[src/rtl/bias_trim_pkg.sv]
// Shared types and constants for the PMOS bias trim SAR calibration block.
// BIAS_TRIM_AVG_EN selects 3-sample majority voting in the SAMPLE state.
package bias_trim_pkg;

   localparam int BIAS_TRIM_CODE_W   = 6;
   localparam int BIAS_TRIM_SETTLE_W = 8;

`ifdef BIAS_TRIM_AVG_EN
   localparam int SAMPLE_CYC = 3;
`else
   localparam int SAMPLE_CYC = 1;
`endif

   typedef enum logic [1:0] {
      IDLE   = 2'd0,
      SETTLE = 2'd1,
      SAMPLE = 2'd2,
      DONE   = 2'd3
   } bias_trim_state_e;

   function automatic logic maj3(input logic a, input logic b, input logic c);
      return (a & b) | (a & c) | (b & c);
   endfunction

endpackage

[src/rtl/bias_trim_sync.sv]
// Two-flop synchronizer for the asynchronous comparator output.
module bias_trim_sync (
   input  logic clk,
   input  logic rst_n,
   input  logic d_i,
   output logic q_o
);

   logic meta_q;
   logic sync_q;

   always_ff @(posedge clk or negedge rst_n) begin
      if (!rst_n) begin
         meta_q <= 1'b0;
         sync_q <= 1'b0;
      end else begin
         meta_q <= d_i;
         sync_q <= meta_q;
      end
   end

   assign q_o = sync_q;

endmodule

[src/rtl/bias_trim_sar.sv]
// Successive-approximation trim search for the PMOS bias DAC, MSB first.
// Optional BIAS_TRIM_AVG_EN: majority of 3 comparator samples per bit decision.
module bias_trim_sar
   import bias_trim_pkg::*;
#(
   parameter int CODE_W   = BIAS_TRIM_CODE_W,
   parameter int SETTLE_W = BIAS_TRIM_SETTLE_W
) (
   input  logic                clk,
   input  logic                rst_n,
   input  logic                start,
   input  logic                cmp_in,
   input  logic [SETTLE_W-1:0] settle_cyc,
   output logic [CODE_W-1:0]   trim_code,
   output logic                busy,
   output logic                done,
   output logic                cal_ok,
   output bias_trim_state_e    dbg_state
);

   localparam int IDX_W = (CODE_W > 1) ? $clog2(CODE_W) : 1;
   localparam logic [CODE_W-1:0] MID_CODE = CODE_W'(1) << (CODE_W - 1);
   localparam logic [1:0] SMP_LAST = 2'(SAMPLE_CYC - 1);

   // Protocol: start is a level sampled only in IDLE (no queuing); done is a
   // one-cycle pulse in DONE, and busy covers every non-IDLE cycle.
   bias_trim_state_e    state_q, state_d;
   logic [CODE_W-1:0]   code_q, code_d;
   logic [IDX_W-1:0]    idx_q, idx_d;
   logic [SETTLE_W-1:0] cnt_q, cnt_d;
   logic [1:0]          smp_cnt_q, smp_cnt_d;
   logic                cal_ok_q, cal_ok_d;
   logic                cmp_s;
   logic                bit_hi;
   logic [IDX_W-1:0]    idx_m1;
   logic [SETTLE_W-1:0] settle_load;

   bias_trim_sync u_sync (
      .clk   (clk),
      .rst_n (rst_n),
      .d_i   (cmp_in),
      .q_o   (cmp_s)
   );

   assign settle_load = (settle_cyc == '0) ? SETTLE_W'(1) : settle_cyc;
   assign idx_m1      = idx_q - IDX_W'(1);

`ifdef BIAS_TRIM_AVG_EN
   logic [1:0] samp_q, samp_d;

   always_comb begin
      samp_d = samp_q;
      if (state_q == SAMPLE && smp_cnt_q != SMP_LAST) samp_d = {samp_q[0], cmp_s};
   end

   always_ff @(posedge clk or negedge rst_n) begin
      if (!rst_n) samp_q <= '0;
      else        samp_q <= samp_d;
   end

   assign bit_hi = maj3(samp_q[1], samp_q[0], cmp_s);
`else
   assign bit_hi = cmp_s;
`endif

   always_comb begin
      state_d   = state_q;
      code_d    = code_q;
      idx_d     = idx_q;
      cnt_d     = cnt_q;
      smp_cnt_d = smp_cnt_q;
      cal_ok_d  = cal_ok_q;
      case (state_q)
         IDLE: begin
            if (start) begin
               code_d  = MID_CODE;
               idx_d   = IDX_W'(CODE_W - 1);
               cnt_d   = settle_load;
               state_d = SETTLE;
            end
         end
         SETTLE: begin
            if (cnt_q <= SETTLE_W'(1)) begin
               smp_cnt_d = '0;
               state_d   = SAMPLE;
            end else begin
               cnt_d = cnt_q - SETTLE_W'(1);
            end
         end
         SAMPLE: begin
            if (smp_cnt_q != SMP_LAST) begin
               smp_cnt_d = smp_cnt_q + 2'd1;
            end else begin
               // Comparator high means current too large: drop this bit.
               if (bit_hi) code_d[idx_q] = 1'b0;
               if (idx_q != '0) begin
                  code_d[idx_m1] = 1'b1;
                  idx_d          = idx_m1;
                  cnt_d          = settle_load;
                  state_d        = SETTLE;
               end else begin
                  cal_ok_d = (code_d != '0) && (code_d != '1);
                  state_d  = DONE;
               end
            end
         end
         DONE: begin
            state_d = IDLE;
         end
         default: begin
            state_d = IDLE;
         end
      endcase
   end

   always_ff @(posedge clk or negedge rst_n) begin
      if (!rst_n) begin
         state_q   <= IDLE;
         code_q    <= MID_CODE;
         idx_q     <= '0;
         cnt_q     <= '0;
         smp_cnt_q <= '0;
         cal_ok_q  <= 1'b0;
      end else begin
         state_q   <= state_d;
         code_q    <= code_d;
         idx_q     <= idx_d;
         cnt_q     <= cnt_d;
         smp_cnt_q <= smp_cnt_d;
         cal_ok_q  <= cal_ok_d;
      end
   end

   assign trim_code = code_q;
   assign busy      = (state_q != IDLE);
   assign done      = (state_q == DONE);
   assign cal_ok    = cal_ok_q;
   assign dbg_state = state_q;

endmodule

[config.mk]
export PLATFORM = asap7
export DESIGN_NAME = bias_trim_sar
export DESIGN_NICKNAME = d
export VERILOG_FILES = /design/src/rtl/bias_trim_pkg.sv /design/src/rtl/bias_trim_sync.sv /design/src/rtl/bias_trim_sar.sv
export SDC_FILE = /design/constraint.sdc
export NUM_CORES = 1
export LEC_CHECK = 0
export ABC_AREA = 1
export BUFFER_PORTS_ARGS = -buffer_cell BUFx2_ASAP7_75t_R
export CAP_MARGIN = 10
export CORE_MARGIN = 1
export CORE_UTILIZATION = 41
export CORNER = TC
export CTS_BUF_LIST = BUFx16f_ASAP7_75t_R
export DETAILED_ROUTE_END_ITERATION = 16
export GPL_ROUTABILITY_DRIVEN = 0
export SYNTH_ARGS = -nofsm -noshare
export SYNTH_HDL_FRONTEND = slang
export SYNTH_SLANG_ARGS = --single-unit
[constraint.sdc]
# times in ps, capacitances in fF
create_clock -name clk -period 420 [get_ports clk]
set_clock_uncertainty 5 [all_clocks]
set_input_delay 21 -clock clk [delete_from_list [all_inputs] [get_ports clk]]
set_output_delay 21 -clock clk [all_outputs]
set_load 3 [all_outputs]
[asap7_excerpts/config.mk]
# Some lines of asap7/config.mk
# A value set with ?= is a default, which the design's own settings replace.
export DONT_USE_CELLS          = *x1p*_ASAP7* *xp*_ASAP7*
export DONT_USE_CELLS          += SDF* ICG*
export IO_PLACER_H             ?= M4
export IO_PLACER_V             ?= M5
export PLACE_DENSITY ?= 0.60
export MIN_ROUTING_LAYER       ?= M2
export MIN_CLK_ROUTING_LAYER   ?= M4
export MAX_ROUTING_LAYER       ?= M7
[asap7_excerpts/tech.lef]
# Some lines of asap7/lef/asap7_tech_1x_201209.lef
LAYER M2
  TYPE ROUTING ;
  DIRECTION HORIZONTAL ;
  WIDTH 0.018 ;
  PITCH 0.045 0.036 ;
END M2
LAYER M3
  TYPE ROUTING ;
  DIRECTION VERTICAL ;
  PITCH 0.036 ;
  WIDTH 0.018 ;
END M3
LAYER M4
  TYPE ROUTING ;
  DIRECTION HORIZONTAL ;
  PITCH 0.048 ;
  WIDTH 0.024 ;
END M4
LAYER M5
  TYPE ROUTING ;
  DIRECTION VERTICAL ;
  PITCH 0.048 ;
  WIDTH 0.024 ;
END M5
LAYER M6
  TYPE ROUTING ;
  DIRECTION HORIZONTAL ;
  PITCH 0.064 ;
  WIDTH 0.032 ;
END M6
LAYER M7
  TYPE ROUTING ;
  DIRECTION VERTICAL ;
  PITCH 0.064 ;
  WIDTH 0.032 ;
  TYPE ROUTING ;
  DIRECTION VERTICAL ;
END M7
# Some lines of asap7/lef/asap7sc7p5t_28_R_1x_220121a.lef
SITE asap7sc7p5t
  CLASS CORE ;
  SIZE 0.054 BY 0.270 ;
END asap7sc7p5t
[asap7_excerpts/setRC.tcl]
# Some lines of asap7/setRC.tcl
# kohm/um and fF/um, for estimates until the routed wires are extracted.
set_layer_rc -layer M2 -resistance 4.62311E-02 -capacitance 1.84542E-01
set_layer_rc -layer M3 -resistance 3.63251E-02 -capacitance 1.53955E-01
set_layer_rc -layer M4 -resistance 2.03083E-02 -capacitance 1.89434E-01
set_layer_rc -layer M5 -resistance 1.93005E-02 -capacitance 1.71593E-01
set_layer_rc -layer M6 -resistance 1.18619E-02 -capacitance 1.76146E-01
set_layer_rc -layer M7 -resistance 1.25311E-02 -capacitance 1.47030E-01
set_wire_rc -signal -resistance 3.23151E-02 -capacitance 1.73323E-01
set_wire_rc -clock -resistance 5.13971E-02 -capacitance 1.44549E-01
[asap7_excerpts/cells.lib]
/* Parts of the Liberty data used for synthesis and timing (excerpt, values as in the source).
   Cells: for some kinds of gate, the type with the most instances after synthesis of run 1. Some
   cells of the worst setup path after synthesis of run 1 are included. Delay tables are given for
   some arcs of that path, cut to the rows and columns near its slews and loads. The other tables
   are samples, cut to their first index points. Units and nominal conditions, the same in each
   file, are given once. Other cells, attributes and tables are omitted. */
/* asap7/lib/NLDM/asap7sc7p5t_AO_RVT_TT_nldm_211120.lib.gz */
library (asap7sc7p5t_AO_RVT_TT_nldm_211120) {
  delay_model : table_lookup;
  capacitive_load_unit (1,ff);
  leakage_power_unit : "1pW";
  time_unit : "1ps";
  voltage_unit : "1V";
  nom_temperature : 25;
  nom_voltage : 0.7;
  operating_conditions (PVT_0P7V_25C) {
    process : 1;
    temperature : 25;
    voltage : 0.7;
  }
  lu_table_template (delay_template_7x7_x1) {
    variable_1 : input_net_transition;
    variable_2 : total_output_net_capacitance;
  }
  cell (AOI21x1_ASAP7_75t_R) {
    area : 0.11664;
    pin (Y) {
      direction : output;
      function : "(!A1 * !B) + (!A2 * !B)";
      timing () {
        related_pin : "A2";
        timing_sense : negative_unate;
        timing_type : combinational;
        cell_rise (delay_template_7x7_x1) {
          index_1 ("20, 40, 80");
          index_2 ("2.88, 5.76");
          values ( \
            "22.8172, 33.9947", \
            "27.8388, 39.3208", \
            "35.4464, 48.9634" \
          );
        }
      }
    }
    pin (A1) {
      direction : input;
      capacitance : 1.11252;
    }
    pin (A2) {
      direction : input;
      capacitance : 0.963289;
    }
    pin (B) {
      direction : input;
      capacitance : 1.13437;
    }
  }
}
/* asap7/lib/NLDM/asap7sc7p5t_INVBUF_RVT_TT_nldm_220122.lib.gz */
library (asap7sc7p5t_INVBUF_RVT_TT_nldm_211120) {
  lu_table_template (delay_template_7x7_x1) {
    variable_1 : input_net_transition;
    variable_2 : total_output_net_capacitance;
  }
  cell (BUFx12f_ASAP7_75t_R) {
    area : 0.26244;
    pin (Y) {
      direction : output;
      function : "A";
      timing () {
        related_pin : "A";
        timing_sense : positive_unate;
        timing_type : combinational;
        cell_rise (delay_template_7x7_x1) {
          index_1 ("10, 20, 40");
          index_2 ("5.76, 11.52");
          values ( \
            "16.961, 19.547", \
            "20.194, 22.7676", \
            "25.062, 27.7024" \
          );
        }
      }
    }
    pin (A) {
      direction : input;
      capacitance : 2.34288;
    }
  }
  cell (INVx1_ASAP7_75t_R) {
    area : 0.04374;
    leakage_power () {
      value : 51.1588;
    }
    pin (Y) {
      direction : output;
      function : "!A";
    }
    pin (A) {
      direction : input;
      capacitance : 0.619928;
    }
  }
  cell (INVx8_ASAP7_75t_R) {
    area : 0.1458;
    pin (Y) {
      direction : output;
      function : "!A";
      timing () {
        related_pin : "A";
        timing_sense : negative_unate;
        timing_type : combinational;
        cell_fall (delay_template_7x7_x1) {
          index_1 ("10, 20, 40");
          index_2 ("5.76, 11.52, 23.04");
          values ( \
            "7.63751, 10.2272, 15.1179", \
            "9.94705, 13.3265, 18.5526", \
            "12.9758, 17.6664, 24.704" \
          );
        }
      }
    }
    pin (A) {
      direction : input;
      capacitance : 4.61057;
    }
  }
}
/* asap7/lib/NLDM/asap7sc7p5t_OA_RVT_TT_nldm_211120.lib.gz */
library (asap7sc7p5t_OA_RVT_TT_nldm_211120) {
  power_lut_template (power_template_7x7_x1) {
    variable_1 : input_transition_time;
    variable_2 : total_output_net_capacitance;
  }
  cell (OAI21x1_ASAP7_75t_R) {
    area : 0.11664;
    leakage_power () {
      value : 140.085;
    }
    pin (Y) {
      direction : output;
      function : "(!A1 * !A2) + (!B)";
      internal_power () {
        related_pin : "B";
        when : "(!A1 * A2)";
        rise_power (power_template_7x7_x1) {
          index_1 ("5, 10");
          index_2 ("0.72, 1.44, 2.88");
          values ( \
            "0.340016, 0.343668, 0.349536", \
            "0.330112, 0.336726, 0.33913" \
          );
        }
      }
    }
    pin (A1) {
      direction : input;
      capacitance : 1.1124;
    }
    pin (A2) {
      direction : input;
      capacitance : 0.952497;
    }
    pin (B) {
      direction : input;
      capacitance : 1.25069;
    }
  }
}
/* asap7/lib/NLDM/asap7sc7p5t_SEQ_RVT_TT_nldm_220123.lib */
library (asap7sc7p5t_SEQ_RVT_TT_nldm_220123) {
  lu_table_template (delay_template_7x7) {
    variable_1 : input_net_transition;
    variable_2 : total_output_net_capacitance;
  }
  power_lut_template (passive_power_template_7x1) {
    variable_1 : input_transition_time;
  }
  cell (DFFASRHQNx1_ASAP7_75t_R) {
    area : 0.37908;
    leakage_power () {
      value : 288.555;
    }
    pin (QN) {
      direction : output;
      function : "IQN";
      timing () {
        related_pin : "CLK";
        timing_sense : non_unate;
        timing_type : rising_edge;
        cell_rise (delay_template_7x7) {
          index_1 ("5, 10");
          index_2 ("0.72, 1.44, 2.88");
          values ( \
            "51.286, 56.4726, 65.0016", \
            "53.0107, 58.1956, 66.7304" \
          );
        }
      }
    }
    pin (CLK) {
      direction : input;
      capacitance : 0.462899;
      internal_power () {
        when : "(!D * !RESETN * !SETN * !QN)";
        rise_power (passive_power_template_7x1) {
          index_1 ("5, 10, 20");
          values ( \
            "0.267014, 0.264108, 0.259228" \
          );
        }
      }
    }
    pin (D) {
      direction : input;
      capacitance : 0.561679;
    }
    pin (RESETN) {
      direction : input;
      capacitance : 0.73979;
    }
    pin (SETN) {
      direction : input;
      capacitance : 1.07945;
    }
    ff (IQN,IQNN) {
      clear : "!SETN";
      clocked_on : "CLK";
      next_state : "!D";
      preset : "!RESETN";
    }
  }
}
/* asap7/lib/NLDM/asap7sc7p5t_SIMPLE_RVT_TT_nldm_211120.lib.gz */
library (asap7sc7p5t_SIMPLE_RVT_TT_nldm_211120) {
  lu_table_template (delay_template_7x7_x1) {
    variable_1 : input_net_transition;
    variable_2 : total_output_net_capacitance;
  }
  cell (NAND2x1_ASAP7_75t_R) {
    area : 0.08748;
    leakage_power () {
      value : 91.2355;
    }
    pin (Y) {
      direction : output;
      function : "(!A) + (!B)";
      timing () {
        related_pin : "B";
        timing_sense : negative_unate;
        timing_type : combinational;
        cell_fall (delay_template_7x7_x1) {
          index_1 ("40, 80");
          index_2 ("0.72, 1.44, 2.88");
          values ( \
            "12.9037, 16.8992, 23.1671", \
            "15.9811, 21.3879, 30.0204" \
          );
        }
      }
    }
    pin (A) {
      direction : input;
      capacitance : 0.990183;
    }
    pin (B) {
      direction : input;
      capacitance : 0.990331;
    }
  }
  cell (NOR2x1_ASAP7_75t_R) {
    area : 0.08748;
    leakage_power () {
      value : 82.0628;
    }
    pin (Y) {
      direction : output;
      function : "(!A * !B)";
    }
    pin (A) {
      direction : input;
      capacitance : 1.00136;
    }
    pin (B) {
      direction : input;
      capacitance : 1.01718;
    }
  }
  cell (NOR2x2_ASAP7_75t_R) {
    area : 0.1458;
    pin (Y) {
      direction : output;
      function : "(!A * !B)";
      timing () {
        related_pin : "B";
        timing_sense : negative_unate;
        timing_type : combinational;
        cell_rise (delay_template_7x7_x1) {
          index_1 ("5, 10, 20");
          index_2 ("2.88, 5.76");
          values ( \
            "11.2507, 17.0118", \
            "12.8734, 18.6496", \
            "16.01, 21.7877" \
          );
        }
      }
    }
    pin (A) {
      direction : input;
      capacitance : 1.93079;
    }
    pin (B) {
      direction : input;
      capacitance : 2.05083;
    }
  }
}
-- Word level (Yosys, flattened, before mapping)
Index checks and enable logic that the tools add are counted.
- register bits: 24
- output and inout port bits: 11
- add/subtract/negate cells: 3
- magnitude comparators: 5
- eq/ne operators: 10
- mux-type cells: 29
- bitwise operators: 5
- reduce and logical (&&, ||, !) cells: 18
- operators by type and width (cell ; number):
    $mux W8 ; 5
    $mux W6 ; 6
    $pmux W8 S3 ; 1
    $mux W2 ; 6
    $ne A2 B2 Y1 const B ; 6
    $pmux W6 S2 ; 1
    $reduce_and A3 Y1 ; 4
    $mux W3 ; 3
    $le A8 B1 Y1 const B ; 1
    $logic_not A8 Y1 ; 1
    $lt A3 B4 Y1 const B ; 2
    $pmux W2 S4 ; 1
    $reduce_bool A2 Y1 ; 4
    $sub A8 B1 Y8 const B ; 1
    $and A6 B6 Y6 ; 1
    $demux W1 S3 ; 2
    $ge A3 B1 Y1 const B ; 2
    $ne A6 B6 Y1 const B ; 1
    $not A6 Y6 ; 1
    $or A6 B6 Y6 ; 1
    $pmux W3 S2 ; 1
    $reduce_bool A3 Y1 ; 2
    $reduce_bool A6 Y1 ; 1
    $reduce_and A5 Y1 ; 1
    10 further kinds ; 15

-- Logic depth before layout (Yosys ltp)
Gate-level depths: netlist of run 1.
- depth after elaboration: 13
- depth in mapped cells: 9

-- By module
Synthesis of run 1 repeated with hierarchy kept, for this count alone.
- cells, all modules: 195
- area total of the unflattened synthesis: 24.903 µm²
- by module, submodules not included (module ; times used ; cells each ; area each (µm²)):
    bias_trim_sar ; 1 ; 190 ; 23.955
    bias_trim_sync ; 1 ; 5 ; 0.948

-- Worst setup path before layout of run 1
Ideal clock, no wire load.
- path type: reg-to-reg
- from: register state_q[0] (netlist: dbg_state[0])
- to: register cnt_q[6]
- arrival time: 256.4 ps
- required time: 393.2 ps
- path slack: 136.8 ps
- stages on the path, launching flop included: 10
- clock period less this slack: 283.2 ps
- path through: DFFASRHQNx1 -> BUFx12f -> INVx8 -> NOR2x2 -> OAI21x1 -> NAND2x2 -> NOR2x2 -> AOI21x1 -> NAND2x1 -> NAND2x2
- longest elaborated chain between the ends: 3
- elaborated cells on any way between the ends: 10
- ends and longest elaborated chain (what ; RTL line ; source):
    from (decl) ; bias_trim_sar.sv:27 ; bias_trim_state_e state_q, state_d;
    from (signal assigned) ; bias_trim_sar.sv:125 ; state_q <= state_d;
    $eq A2 B1 Y1 (tied with other cells) ; bias_trim_sar.sv:73 ; case (state_q)
    $ne A2 B2 Y1 (no source line) / $reduce_bool A3 Y1 (equally long branches) ; n/a ;
    $reduce_and A5 Y1 (no source line) ; n/a ;
    to (signal assigned) ; bias_trim_sar.sv:128 ; cnt_q <= cnt_d;
    to (decl) ; bias_trim_sar.sv:30 ; logic [SETTLE_W-1:0] cnt_q, cnt_d;
Several ways; a longest one is shown, not always the timed one.
A chain may end at the register's enable or synchronous reset.

-- Final worst setup path of run 1
- from: register idx_q[2]
- to: register cnt_q[1]
- longest elaborated chain between the ends: 3
- ends and longest elaborated chain (what ; RTL line ; source):
    from (decl) ; bias_trim_sar.sv:29 ; logic [IDX_W-1:0] idx_q, idx_d;
    from (signal assigned) ; bias_trim_sar.sv:127 ; idx_q <= idx_d;
    $reduce_bool A3 Y1 ; bias_trim_sar.sv:96 ; if (idx_q != '0) begin
    $ne A2 B2 Y1 (no source line) ; n/a ;
    $reduce_and A5 Y1 (no source line) ; n/a ;
No other way between the ends.

-- Use of the excerpt's cells after synthesis of run 1
- instances and area (cell type ; number ; area of all instances (µm²)):
    INVx1 ; 33 ; 1.443
    DFFASRHQNx1 ; 24 ; 9.098
    NOR2x1 ; 19 ; 1.662
    NAND2x1 ; 18 ; 1.575
    OAI21x1 ; 17 ; 1.983
    AOI21x1 ; 15 ; 1.750
    NOR2x2 ; 4 ; 0.583
    BUFx12f ; 2 ; 0.525
    INVx8 ; 1 ; 0.146
    other types (21) ; 63 ; 7.028
    all cells ; 196 ; 25.792

-- Slew, load and delay along the worst setup path after synthesis of run 1
Ideal clock, no wire load.
- path type: reg-to-reg
- launch clock arrival: 0.0 ps
- arcs (cell type ; pins ; edges ; input slew (ps) ; fanout ; load (fF) ; cell delay (ps) ; output arrival (ps)):
    DFFASRHQNx1 ; CLK->QN ; rise->rise ; 0.0 ; 1 ; 2.34 ; 60.1 ; 60.1
    BUFx12f ; A->Y ; rise->rise ; 34.5 ; 5 ; 9.91 ; 25.6 ; 85.7
    INVx8 ; A->Y ; rise->fall ; 13.4 ; 6 ; 9.06 ; 10.1 ; 95.8
    NOR2x2 ; B->Y ; fall->rise ; 11.4 ; 7 ; 5.13 ; 17.8 ; 113.6
    OAI21x1 ; B->Y ; rise->fall ; 27.0 ; 4 ; 6.53 ; 32.2 ; 145.8
    NAND2x2 ; A->Y ; fall->rise ; 46.8 ; 2 ; 2.62 ; 26.1 ; 171.8
    NOR2x2 ; B->Y ; rise->fall ; 27.1 ; 7 ; 5.71 ; 22.2 ; 194.0
    AOI21x1 ; A2->Y ; fall->rise ; 25.6 ; 4 ; 4.08 ; 28.9 ; 222.9
    NAND2x1 ; B->Y ; rise->fall ; 43.2 ; 1 ; 1.85 ; 19.1 ; 242.0
    NAND2x2 ; A->Y ; fall->rise ; 22.6 ; 1 ; 0.56 ; 14.4 ; 256.4
- arrival time: 256.4 ps
- required time: 393.2 ps
- path slack: 136.8 ps

==> impl_summary.log, run 1 <==
[metrics] Detailed Place HPWL: 334.6 um
[metrics] cell area reported after detailed placement: 29.50 um2
[metrics] signed area change from the synthesized netlist to the final layout: 19.22%
[metrics] number of port buffers: 22
[metrics] top cells by area in the synthesized netlist: DFFASRHQNx1_ASAP7_75t_R, OAI21x1_ASAP7_75t_R, AOI21x1_ASAP7_75t_R
[metrics] top-level port count: 23
[metrics] global-route wire length before repair: 748 um
[metrics] Post-CTS Repair Setup Buffers: 0
[metrics] final worst path period share: 0.8357
[metrics] final standard cell count with taps included and fillers excluded: 304
[metrics] amount of wire on M4 after detailed routing: 20 um
[metrics] cell family contributing the most delay on the critical path: buffers and inverters
[metrics] CTS clk-pin slew, worst paths: 12 ps
[metrics] Worst Path Class, Setup: flop to flop
[metrics] average size of a mapped cell: 0.1316 um2
[metrics] dpl cells: 297
[metrics] max-cap violations: 0
[metrics] capturing element type of the critical path: flop
[metrics] register area share after synthesis: 0.3527
[metrics] total non-filler cell area in the finished layout: 30.75 um2
[metrics] synthesized instance count: 196
[metrics] clock tree from TritonCTS: done
[metrics] drt first pass iters: 2
[metrics] data required time of the critical path: 433 ps
[metrics] total clock sinks: 24
[metrics] highest cell delay on the worst timing path: 84 ps
[metrics] startpoint of the worst hold path: settle_cyc[5]
[metrics] most common cell after layout, fill and taps aside: INVx1_ASAP7_75t_R
[metrics] clock root cell: BUFx16f_ASAP7_75t_R
[metrics] number of cells on the worst reg-to-reg path: 8
[metrics] Die Outline Area: 98.62 um2
[metrics] post-synthesis instance area: 25.79 um2
[metrics] Routed Wire Length: 426 um
[metrics] clk buf depth: 2
[metrics] Setup TNS: 0 ps
[metrics] result of the run: finished clean
[metrics] Worst Path Max Fanout: 10
[metrics] Critical Path Sink: cnt_q[1]
[metrics] antenna cells: 0
[metrics] Overflow after GRT: 0
[metrics] peak supply drop: 3.940 mV
[metrics] Post-route DRC: 0
[metrics] power density over the cells: 16130 mW/mm2
[metrics] YS warnings: 1
[metrics] share of the synthesized area in the top cell type: 0.3527
[metrics] total routing usage reported by global routing: 0.05759
[metrics] r2r startpoint: idx_q[2]
[metrics] final-report setup violation count: 0
[metrics] max-slew violation count: 0
[metrics] via/cell ratio: 5.757
[metrics] Most Frequent Cell on Critical Path: OAI21x1_ASAP7_75t_R
[metrics] hold buffer count at cts: 3
[metrics] Total Nets Final: 259
[metrics] largest area contributor in the synthesized netlist: DFFASRHQNx1_ASAP7_75t_R
[metrics] ratio of cells with drive above 1 in the final layout: 0.2480
[metrics] Placement Rows: 29
[metrics] M2 Routed Length: 182 um
[metrics] via count of the first global-routing pass: 1730
[metrics] Buffers & Inverters on Critical Path: 3
[metrics] via total after detailed routing: 1750
[metrics] startpoint of the most critical setup path: idx_q[2]
[metrics] endpoint of the worst register-to-register path: cnt_q[1]
[metrics] CP Depth: 8
[metrics] horizontal die dimension: 9.931 um
[metrics] antenna viol nets, final: 0
[metrics] cell type of the slowest stage on the worst timing path: DFFASRHQNx1_ASAP7_75t_R
[metrics] number of distinct standard cells referenced by the synthesized netlist: 30
[metrics] Routed wire per std cell: 1.401 um
[metrics] kind of path behind the tightest hold check: input port to flop
[metrics] Tightest Pin Transition: 143.0 ps
[metrics] number of DRC violations after detailed-routing iteration 0: 15
[metrics] hold_ws: 5.300 ps
[metrics] arrival time of data at the critical path endpoint: 364 ps
[metrics] flops & latches, synth: 24
[metrics] launching element type of the critical path: flop
[metrics] effective utilization at floorplan: 0.4178
[metrics] RSZ-0062 raised after global routing: false
[metrics] minimum clock period after layout: 351.0 ps
[metrics] clock insertion delay at the later pin of the skew report: 37 ps
[metrics] Worst slew margin: 0.5530
[metrics] area of the core: 61.73 um2
[metrics] number of H-tree levels: 1
[metrics] final number of hold-violating endpoints: 0
[metrics] cell-by-cell listing of the critical path: INVx2 > NOR2x1 > NAND2x1 > INVx1 > OAI21x1 > BUFx3 > NAND2x2 > OAI21x1
[metrics] internal reg-to-reg setup slack: 69 ps
[metrics] cells resized by post-CTS repair: 0
[metrics] maximum number of pins on one net before global-route repair: 25
[metrics] detailed-routed wire length on M3: 205 um
[metrics] height of the die: 9.931 um
[metrics] PnR Total Power: 0.4959 mW
[metrics] Max Clock Freq: 2849 MHz
[metrics] most frequent cells in the layout: INVx1_ASAP7_75t_R, BUFx2_ASAP7_75t_R, DFFASRHQNx1_ASAP7_75t_R, TIEHIx1_ASAP7_75t_R, NOR2x1_ASAP7_75t_R
[metrics] Lkg Pwr: 20.50 nW
[metrics] TritonCTS Buffers: 3
==> cell families (layout without fill, tap and decap cells) <==
family,count (synthesis),after routing,share of synthesized area
AOI/OAI and AO/OA,58,58,0.2453
xor gates and xnor gates,2,2,0.01244
buffers and inverters,42,69,0.1029
DFF,24,24,0.3527
other,1,24,0.001696
and+or+nand+nor,69,69,0.2849
==> layer usage <==
metal | up-vias | track usage | share of wire
M7 | - | 0 | 0
M6 | 0 | 0 | 0
M5 | 0 | 0.02157 | 0.040
M4 | 17 | 0.01117 | 0.047
M3 | 51 | 0.1171 | 0.48
M2 | 984 | 0.1299 | 0.43
M1 | 698 | - | -
==> Yosys cell counts, drive strengths merged <==
cell	n
TIEHI	1
XNOR2	1
INV	36
XOR2	1
OR3	1
OAI22	2
AND4	1
AND2	5
AO22	3
DFFASRHQN	24
OR2	2
OA21	5
NOR2	23
NAND2	24
AND3	5
NOR3	3
AO21	16
NAND3	5
OAI21	17
AOI21	15
BUF	6
==> report_power, final <==
| part | switching [mW] | leakage [nW] | total [mW] | internal [mW] |
|---|---|---|---|---|
| combinational | 0.171 | 14.8 | 0.286 | 0.114 |
| sequential | 0.0340 | 4.07 | 0.133 | 0.0995 |
| clock | 0.0263 | 1.61 | 0.0768 | 0.0505 |
| total | 0.231 | 20.5 | 0.496 | 0.265 |
==> tightest hold or removal path: stages <==
cell and delay [ps]:
BUFx2_ASAP7_75t_R 17, AOI21x1_ASAP7_75t_R 13, AOI21x1_ASAP7_75t_R 9
==> area by class of cell <==
cell class                 instances  area (um2)
sequential                        24       9.098
fill                             338       30.98
tie                               24       1.050
tap                               58       1.691
multi-input combinational        129       14.00
clock buffer                       3      0.9623
clock inverter                     1     0.07290
inverter                          36       1.706
timing repair buffer              29       2.172
==> per-stage QoR <==
step | worst slack (ps) | util
after floorplan | 136.8 | -
after global routing | 52.93 | 0.4981
after CTS | 67.71 | 0.4981
after global placement | 68.94 | 0.4778
final | 69.02 | 0.4981
after detailed placement | 64.69 | 0.4778
==> worst min path at each step <==
stage,end,slack [ps],cells after the start
after floorplan,trim_code[5],-11,0
after global placement,u_sync.meta_q,21,1
after detailed placement,u_sync.meta_q,22,1
after CTS,cnt_q[5],6,3
after global routing,cnt_q[5],8,3
final,cnt_q[5],5,3
==> registers in the layout, summed over array words and instances, names as in the netlist <==
name / count
u_sync.q_o: 1
smp_cnt_q: 2
u_sync.meta_q: 1
cal_ok: 1
idx_q: 3
trim_code: 6
dbg_state: 2
cnt_q: 8
Note: power is estimated with default switching activity, not from simulation.
==> run 2: changes to the inputs <==
==> constraint.sdc (replaced) <==
# times in ps, capacitances in fF
create_clock -name clk -period 330 [get_ports clk]
set_clock_uncertainty 5 [all_clocks]
set_input_delay 16.5 -clock clk [delete_from_list [all_inputs] [get_ports clk]]
set_output_delay 16.5 -clock clk [all_outputs]
set_load 3 [all_outputs]
==> impl_summary.log, run 2 (synthesis gave the netlist of run 1 again) <==
[metrics] Routed Wire Length: 428 um (was 426 um)
[metrics] top-level port count: 23 (unchanged)
[metrics] final worst path period share: 0.9583 (was 0.8357)
[metrics] CTS clk-pin slew, worst paths: 11 ps (was 12 ps)
[metrics] maximum number of pins on one net before global-route repair: 25 (unchanged)
[metrics] Routed wire per std cell: 1.390 um (was 1.401 um)
[metrics] result of the run: finished clean (unchanged)
[metrics] height of the die: 9.931 um (unchanged)
[metrics] Placement Rows: 29 (unchanged)
[metrics] Worst slew margin: 0.6709 (was 0.5530)
[metrics] total non-filler cell area in the finished layout: 31.08 um2 (was 30.75 um2)
[metrics] Worst Setup Slack post-DPL: 13.85 ps (was 64.69 ps)
[metrics] area taken by flip-flops and latches: 9.098 um2 (unchanged)
[metrics] Lkg Pwr: 20.93 nW (was 20.50 nW)
[metrics] kind of path behind the tightest hold check: input port to async pin (was input port to flop)
[metrics] cell area reported after detailed placement: 29.76 um2 (was 29.50 um2)
[metrics] number of DRC violations after detailed-routing iteration 0: 17 (was 15)
[metrics] launching element type of the critical path: flop (unchanged)
[metrics] Detailed Place HPWL: 342.7 um (was 334.6 um)
[metrics] signed area change from the synthesized netlist to the final layout: 20.52% (was 19.22%)
[metrics] number of cells on the worst reg-to-reg path: 8 (unchanged)
[metrics] cells resized by post-CTS repair: 0 (unchanged)
[metrics] via total after detailed routing: 1739 (was 1750)
[metrics] clk buf depth: 2 (unchanged)
[metrics] total clock sinks: 24 (unchanged)
[metrics] drt first pass iters: 3 (was 2)
[metrics] max-cap violations: 0 (unchanged)
[metrics] fillcell total: 341 (was 338)
[metrics] Setup TNS: 0 ps (unchanged)
[metrics] dpl cells: 300 (was 297)
[metrics] clock tree from TritonCTS: done (unchanged)
[metrics] most frequent cells in the layout: INVx1_ASAP7_75t_R, BUFx2_ASAP7_75t_R, DFFASRHQNx1_ASAP7_75t_R, TIEHIx1_ASAP7_75t_R, NOR2x1_ASAP7_75t_R (unchanged)
[metrics] minimum clock period after layout: 316.2 ps (was 351.0 ps)
[metrics] area of the core: 61.73 um2 (unchanged)
[metrics] via/cell ratio: 5.646 (was 5.757)
[metrics] PnR Total Power: 0.6364 mW (was 0.4959 mW)
[metrics] antenna viol nets, final: 0 (unchanged)
[metrics] TritonCTS Buffers: 3 (unchanged)
[metrics] arrival time of data at the critical path endpoint: 331 ps (was 364 ps)
[metrics] Worst Path Max Fanout: 12 (was 10)
[metrics] RSZ-0062 raised after global routing: false (unchanged)
[metrics] Total Nets Final: 263 (was 259)
[metrics] final standard cell count with taps included and fillers excluded: 308 (was 304)
[metrics] data required time of the critical path: 345 ps (was 433 ps)
[metrics] final-report setup violation count: 0 (unchanged)
[metrics] Max Clock Freq: 3162 MHz (was 2849 MHz)
[metrics] horizontal die dimension: 9.931 um (unchanged)
[metrics] clock root cell: BUFx16f_ASAP7_75t_R (unchanged)
[metrics] Worst Path Class, Setup: flop to flop (unchanged)
[metrics] Post-route DRC: 0 (unchanged)
[metrics] area taken by multi-input logic gates: 14.00 um2 (unchanged)
[metrics] ratio of cells with drive above 1 in the final layout: 0.2600 (was 0.2480)
[metrics] Largest register FFs: 8 (unchanged)
[metrics] capturing element type of the critical path: flop (unchanged)
[metrics] Overflow after GRT: 0 (unchanged)
[metrics] power density over the cells: 20470 mW/mm2 (was 16130 mW/mm2)
[metrics] peak supply drop: 5.049 mV (was 3.940 mV)
[metrics] global-route wire length before repair: 740 um (was 748 um)
[metrics] number of H-tree levels: 1 (unchanged)
[metrics] max-slew violation count: 0 (unchanged)
[metrics] via count of the first global-routing pass: 1674 (was 1730)
[metrics] register with the most flip-flops: cnt_q (unchanged)
[metrics] Die Outline Area: 98.62 um2 (unchanged)
[metrics] Post-CTS Repair Setup Buffers: 0 (unchanged)
[metrics] hold buffer count at cts: 4 (was 3)
[metrics] effective utilization at floorplan: 0.4178 (unchanged)
[metrics] antenna cells: 0 (unchanged)
[metrics] Tightest Pin Transition: 105.3 ps (was 143.0 ps)
[metrics] Worst Setup Slack, final: 13.75 ps (was 69.02 ps)
[metrics] number of port buffers: 22 (unchanged)
[metrics] most common cell after layout, fill and taps aside: INVx1_ASAP7_75t_R (unchanged)
[metrics] clock insertion delay at the later pin of the skew report: 37 ps (about the same)
[metrics] final number of hold-violating endpoints: 0 (unchanged)
[metrics] total routing usage reported by global routing: 0.05789 (was 0.05759)
[run 2: cell count changes in the layout (fill, tap and decap cells not counted), sizes merged]
| cell | before | now |
|---|---|---|
| BUF | 32 | 36 |
[run 2: final cells by class]
| type | count | area share |
|---|---|---|
| Tie cell | 24 | 0.03377 |
| Clock buffer | 3 | 0.03096 |
| Timing Repair Buffer | 33 | 0.08068 |
| Tap cell | 58 | 0.05441 |
| Inverter | 36 | 0.05488 |
| Multi-Input combinational cell | 129 | 0.4503 |
| Clock inverter | 1 | 0.002345 |
| Sequential cell | 24 | 0.2927 |
[run 2: path summary, 6_finish.rpt]
check | to | start | slack [ps]
worst max-delay path | cnt_q[0] | dbg_state[0] | 14
worst min-delay path | trim_code[1] | rst_n | 6
worst max register to register | cnt_q[0] | dbg_state[0] | 14
worst min register to register | u_sync.q_o | u_sync.meta_q | 42
max in group asynchronous | trim_code[5] | rst_n | 263
min in group clk | u_sync.meta_q | cmp_in | 10
[run 2: worst max-delay path: stages, from the launching register on]
cell	delay, ps
DFFASRHQNx1_ASAP7_75t_R	79
INVx8_ASAP7_75t_R	16
NOR2x2_ASAP7_75t_R	22
OAI21x1_ASAP7_75t_R	37
NAND3x2_ASAP7_75t_R	36
OAI21x1_ASAP7_75t_R	14
BUFx3_ASAP7_75t_R	38
OR2x2_ASAP7_75t_R	35
NAND2x1_ASAP7_75t_R	10
[run 2: power breakdown]
part / switching, mW / leakage (nW) / total (mW) / internal (mW)
registers: 0.0376 / 4.07 / 0.164 / 0.127
logic: 0.224 / 15.2 / 0.374 / 0.151
clock network: 0.0338 / 1.61 / 0.0981 / 0.0643
[run 2: metrics by stage]
step	hold WS (ps)	utilization
finish	5.601	0.5035
global route	8.404	0.5035
CTS	6.629	0.5035
detailed placement	17.02	0.4821
global placement	16.92	0.4821
floorplan	-15.17	-
[run 2: routing by layer]
metal  track usage  share of wire  routed length [um]
M2          0.1349           0.44                 187
M3          0.1114           0.46                 199
M4         0.01117          0.051                  22
M5         0.02545          0.042                  18
M6               0              0                   0
M7               0              0                   0
==> run 3: changes to the inputs <==
--- a/config.mk
+++ b/config.mk
@@ -14,6 +14,7 @@
 export CTS_BUF_LIST = BUFx16f_ASAP7_75t_R
 export DETAILED_ROUTE_END_ITERATION = 16
 export GPL_ROUTABILITY_DRIVEN = 0
+export GPL_TIMING_DRIVEN = 0
 export SYNTH_ARGS = -nofsm -noshare
 export SYNTH_HDL_FRONTEND = slang
 export SYNTH_SLANG_ARGS = --single-unit
==> impl_summary.log, run 3 (synthesis gave the netlist of run 1 again) <==
[metrics] arrival time of data at the critical path endpoint: 315 ps (was 331 ps)
[metrics] antenna viol nets, final: 0 (unchanged)
[metrics] effective utilization at floorplan: 0.4178 (unchanged)
[metrics] Die Outline Area: 98.62 um2 (unchanged)
[metrics] max-slew violation count: 0 (unchanged)
[metrics] cell-internal power: 0.3528 mW (was 0.3414 mW)
[metrics] Routed Wire Length: 413 um (was 428 um)
[metrics] Placement Rows: 29 (unchanged)
[metrics] peak supply drop: 4.806 mV (was 5.049 mV)
[metrics] cell area reported after detailed placement: 30.09 um2 (was 29.76 um2)
[metrics] amount of wire on M4 after detailed routing: 22 um (unchanged)
[metrics] power density over the cells: 20670 mW/mm2 (was 20470 mW/mm2)
[metrics] Max Clock Freq: 3330 MHz (was 3162 MHz)
[metrics] part of the power in registers: 0.246 (was 0.258)
[metrics] antenna cells: 0 (unchanged)
[metrics] Post-route DRC: 0 (unchanged)
[metrics] Setup TNS: 0 ps (unchanged)
[metrics] number of DRC violations after detailed-routing iteration 0: 23 (was 17)
[metrics] RSZ-0062 raised after global routing: false (unchanged)
[metrics] clk buf depth: 2 (unchanged)
[metrics] height of the die: 9.931 um (unchanged)
[metrics] cells resized by post-CTS repair: 0 (unchanged)
[metrics] total routing usage reported by global routing: 0.05419 (was 0.05789)
[metrics] global-route wire length before repair: 690 um (was 740 um)
[metrics] result of the run: finished clean (unchanged)
[metrics] CTS clk-pin slew, worst paths: 11 ps (about the same)
[metrics] clock network fraction of design power: 0.149 (was 0.154)
[metrics] hold buffer count at cts: 4 (unchanged)
[metrics] register with the most flip-flops: cnt_q (unchanged)
[metrics] Buffers & Inverters on Critical Path: 2 (unchanged)
[metrics] clock root cell: BUFx16f_ASAP7_75t_R (unchanged)
[metrics] launching element type of the critical path: flop (unchanged)
[metrics] Overflow after GRT: 0 (unchanged)
[metrics] part of the power in combinational logic: 0.605 (was 0.588)
[metrics] clock insertion delay at the later pin of the skew report: 37 ps (about the same)
[metrics] detailed-routed wire length on M3: 181 um (was 199 um)
[metrics] most common cell after layout, fill and taps aside: INVx1_ASAP7_75t_R (unchanged)
[metrics] Worst Path Class, Setup: flop to flop (unchanged)
[metrics] Tightest Pin Transition: 107.1 ps (was 105.3 ps)
[metrics] top-level port count: 23 (unchanged)
[metrics] number of port buffers: 22 (unchanged)
[metrics] via/cell ratio: 5.456 (was 5.646)
[metrics] drt first pass iters: 4 (was 3)
[metrics] maximum number of pins on one net before global-route repair: 25 (unchanged)
[metrics] net switching power figure: 0.2967 mW (was 0.2950 mW)
[metrics] cell family contributing the most delay on the critical path: simple AND/OR/NAND/NOR gates (unchanged)
[metrics] Detailed Place HPWL: 331.9 um (was 342.7 um)
[metrics] total non-filler cell area in the finished layout: 31.42 um2 (was 31.08 um2)
[metrics] highest cell delay on the worst timing path: 65 ps (was 79 ps)
[metrics] data required time of the critical path: 345 ps (about the same)
[metrics] switching share of power: 0.4568 (was 0.4635)
[metrics] Total Nets Final: 262 (was 263)
[metrics] via count of the first global-routing pass: 1569 (was 1674)
[metrics] capturing element type of the critical path: flop (unchanged)
[metrics] max-cap violations: 0 (unchanged)
[metrics] cell-by-cell listing of the critical path: BUFx12f > INVx8 > NOR2x2 > OAI21x1 > NAND2x2 > NOR2x2 > AOI21x1 > NAND2x1 > NAND2x2 (was INVx8 > NOR2x2 > OAI21x1 > NAND3x2 > OAI21x1 > BUFx3 > OR2x2 > NAND2x1)
[metrics] highest routing layer actually used: M5 (unchanged)
[metrics] final worst path period share: 0.9099 (was 0.9583)
[metrics] post-route core utilization: 0.5090 (was 0.5035)
[metrics] ratio of cells with drive above 1 in the final layout: 0.2570 (was 0.2600)
[metrics] clock tree from TritonCTS: done (unchanged)
[metrics] Worst Path Max Fanout: 7 (was 12)
[metrics] TritonCTS Buffers: 3 (unchanged)
[metrics] kind of path behind the tightest hold check: input port to async pin (unchanged)
[metrics] number of cells on the worst reg-to-reg path: 9 (was 8)
[metrics] Routed wire per std cell: 1.345 um (was 1.390 um)
[metrics] minimum clock period after layout: 300.3 ps (was 316.2 ps)
[metrics] most frequent cells in the layout: INVx1_ASAP7_75t_R, BUFx2_ASAP7_75t_R, DFFASRHQNx1_ASAP7_75t_R, TIEHIx1_ASAP7_75t_R, NOR2x1_ASAP7_75t_R (unchanged)
[metrics] final-report setup violation count: 0 (unchanged)
[metrics] Post-CTS Repair Setup Buffers: 0 (unchanged)
[metrics] Worst slew margin: 0.6654 (was 0.6709)
[metrics] total clock sinks: 24 (unchanged)
[metrics] horizontal die dimension: 9.931 um (unchanged)
[metrics] signed area change from the synthesized netlist to the final layout: 21.82% (was 20.52%)
[metrics] Largest register FFs: 8 (unchanged)
[metrics] final number of hold-violating endpoints: 0 (unchanged)
[metrics] M2 Routed Length: 191 um (was 187 um)
[metrics] cell type of the slowest stage on the worst timing path: DFFASRHQNx1_ASAP7_75t_R (unchanged)
[metrics] via total after detailed routing: 1675 (was 1739)
[metrics] number of H-tree levels: 1 (unchanged)
[metrics] Lkg Pwr: 21.65 nW (was 20.93 nW)
[metrics] CP Depth: 9 (was 8)
[metrics] area of the core: 61.73 um2 (unchanged)
run 3: power groups by stage:
stage          registers, mW  clock network, mW  logic, mW
6_report               0.160             0.0970      0.393
5_1_grt                0.162              0.101      0.413
4_1_cts                0.160             0.0987      0.396
3_5_place_dp           0.161                  0      0.395
3_3_place_gp           0.161                  0      0.393
2_1_floorplan          0.157                  0      0.352
run 3: worst paths after layout:
check,end,from,slack [ps]
worst max-delay path,cnt_q[6],dbg_state[0],30
worst min-delay path,cal_ok,rst_n,7
worst max register to register,cnt_q[6],dbg_state[0],30
worst min register to register,u_sync.q_o,u_sync.meta_q,42
max in group asynchronous,trim_code[5],rst_n,262
min in group clk,u_sync.meta_q,cmp_in,10
run 3: metal layers:
| layer | up-vias | GRT usage |
|---|---|---|
| M7 | - | 0 |
| M6 | 0 | 0 |
| M5 | 0 | 0.02071 |
| M4 | 16 | 0.01117 |
| M3 | 53 | 0.1019 |
| M2 | 902 | 0.1313 |
| M1 | 704 | - |
run 3: area by class of cell:
| type | count | area [um2] |
|---|---|---|
| tie cells | 24 | 1.050 |
| plain buffers | 6 | 0.9477 |
| inverters | 36 | 1.706 |
| clock inverters | 1 | 0.07290 |
| fillers | 352 | 30.31 |
| flip-flops and latches | 24 | 9.098 |
| clock buffers | 3 | 0.9623 |
| well taps | 58 | 1.691 |
| repair buffers | 26 | 1.895 |
| multi-input cells | 129 | 14.00 |
run 3: through the flow:
stage | setup WS, ps | cells | power, mW | hold slack [ps]
final | 29.72 | 307 | 0.6495 | 6.577
after global routing | 18.77 | 307 | 0.6762 | 9.630
after CTS | 28.97 | 307 | 0.6546 | 7.118
after detailed placement | 26.83 | 299 | 0.5559 | 17.00
after global placement | 28.77 | 299 | 0.5540 | 16.90
after floorplan | 46.76 | 219 | 0.5090 | -15.17
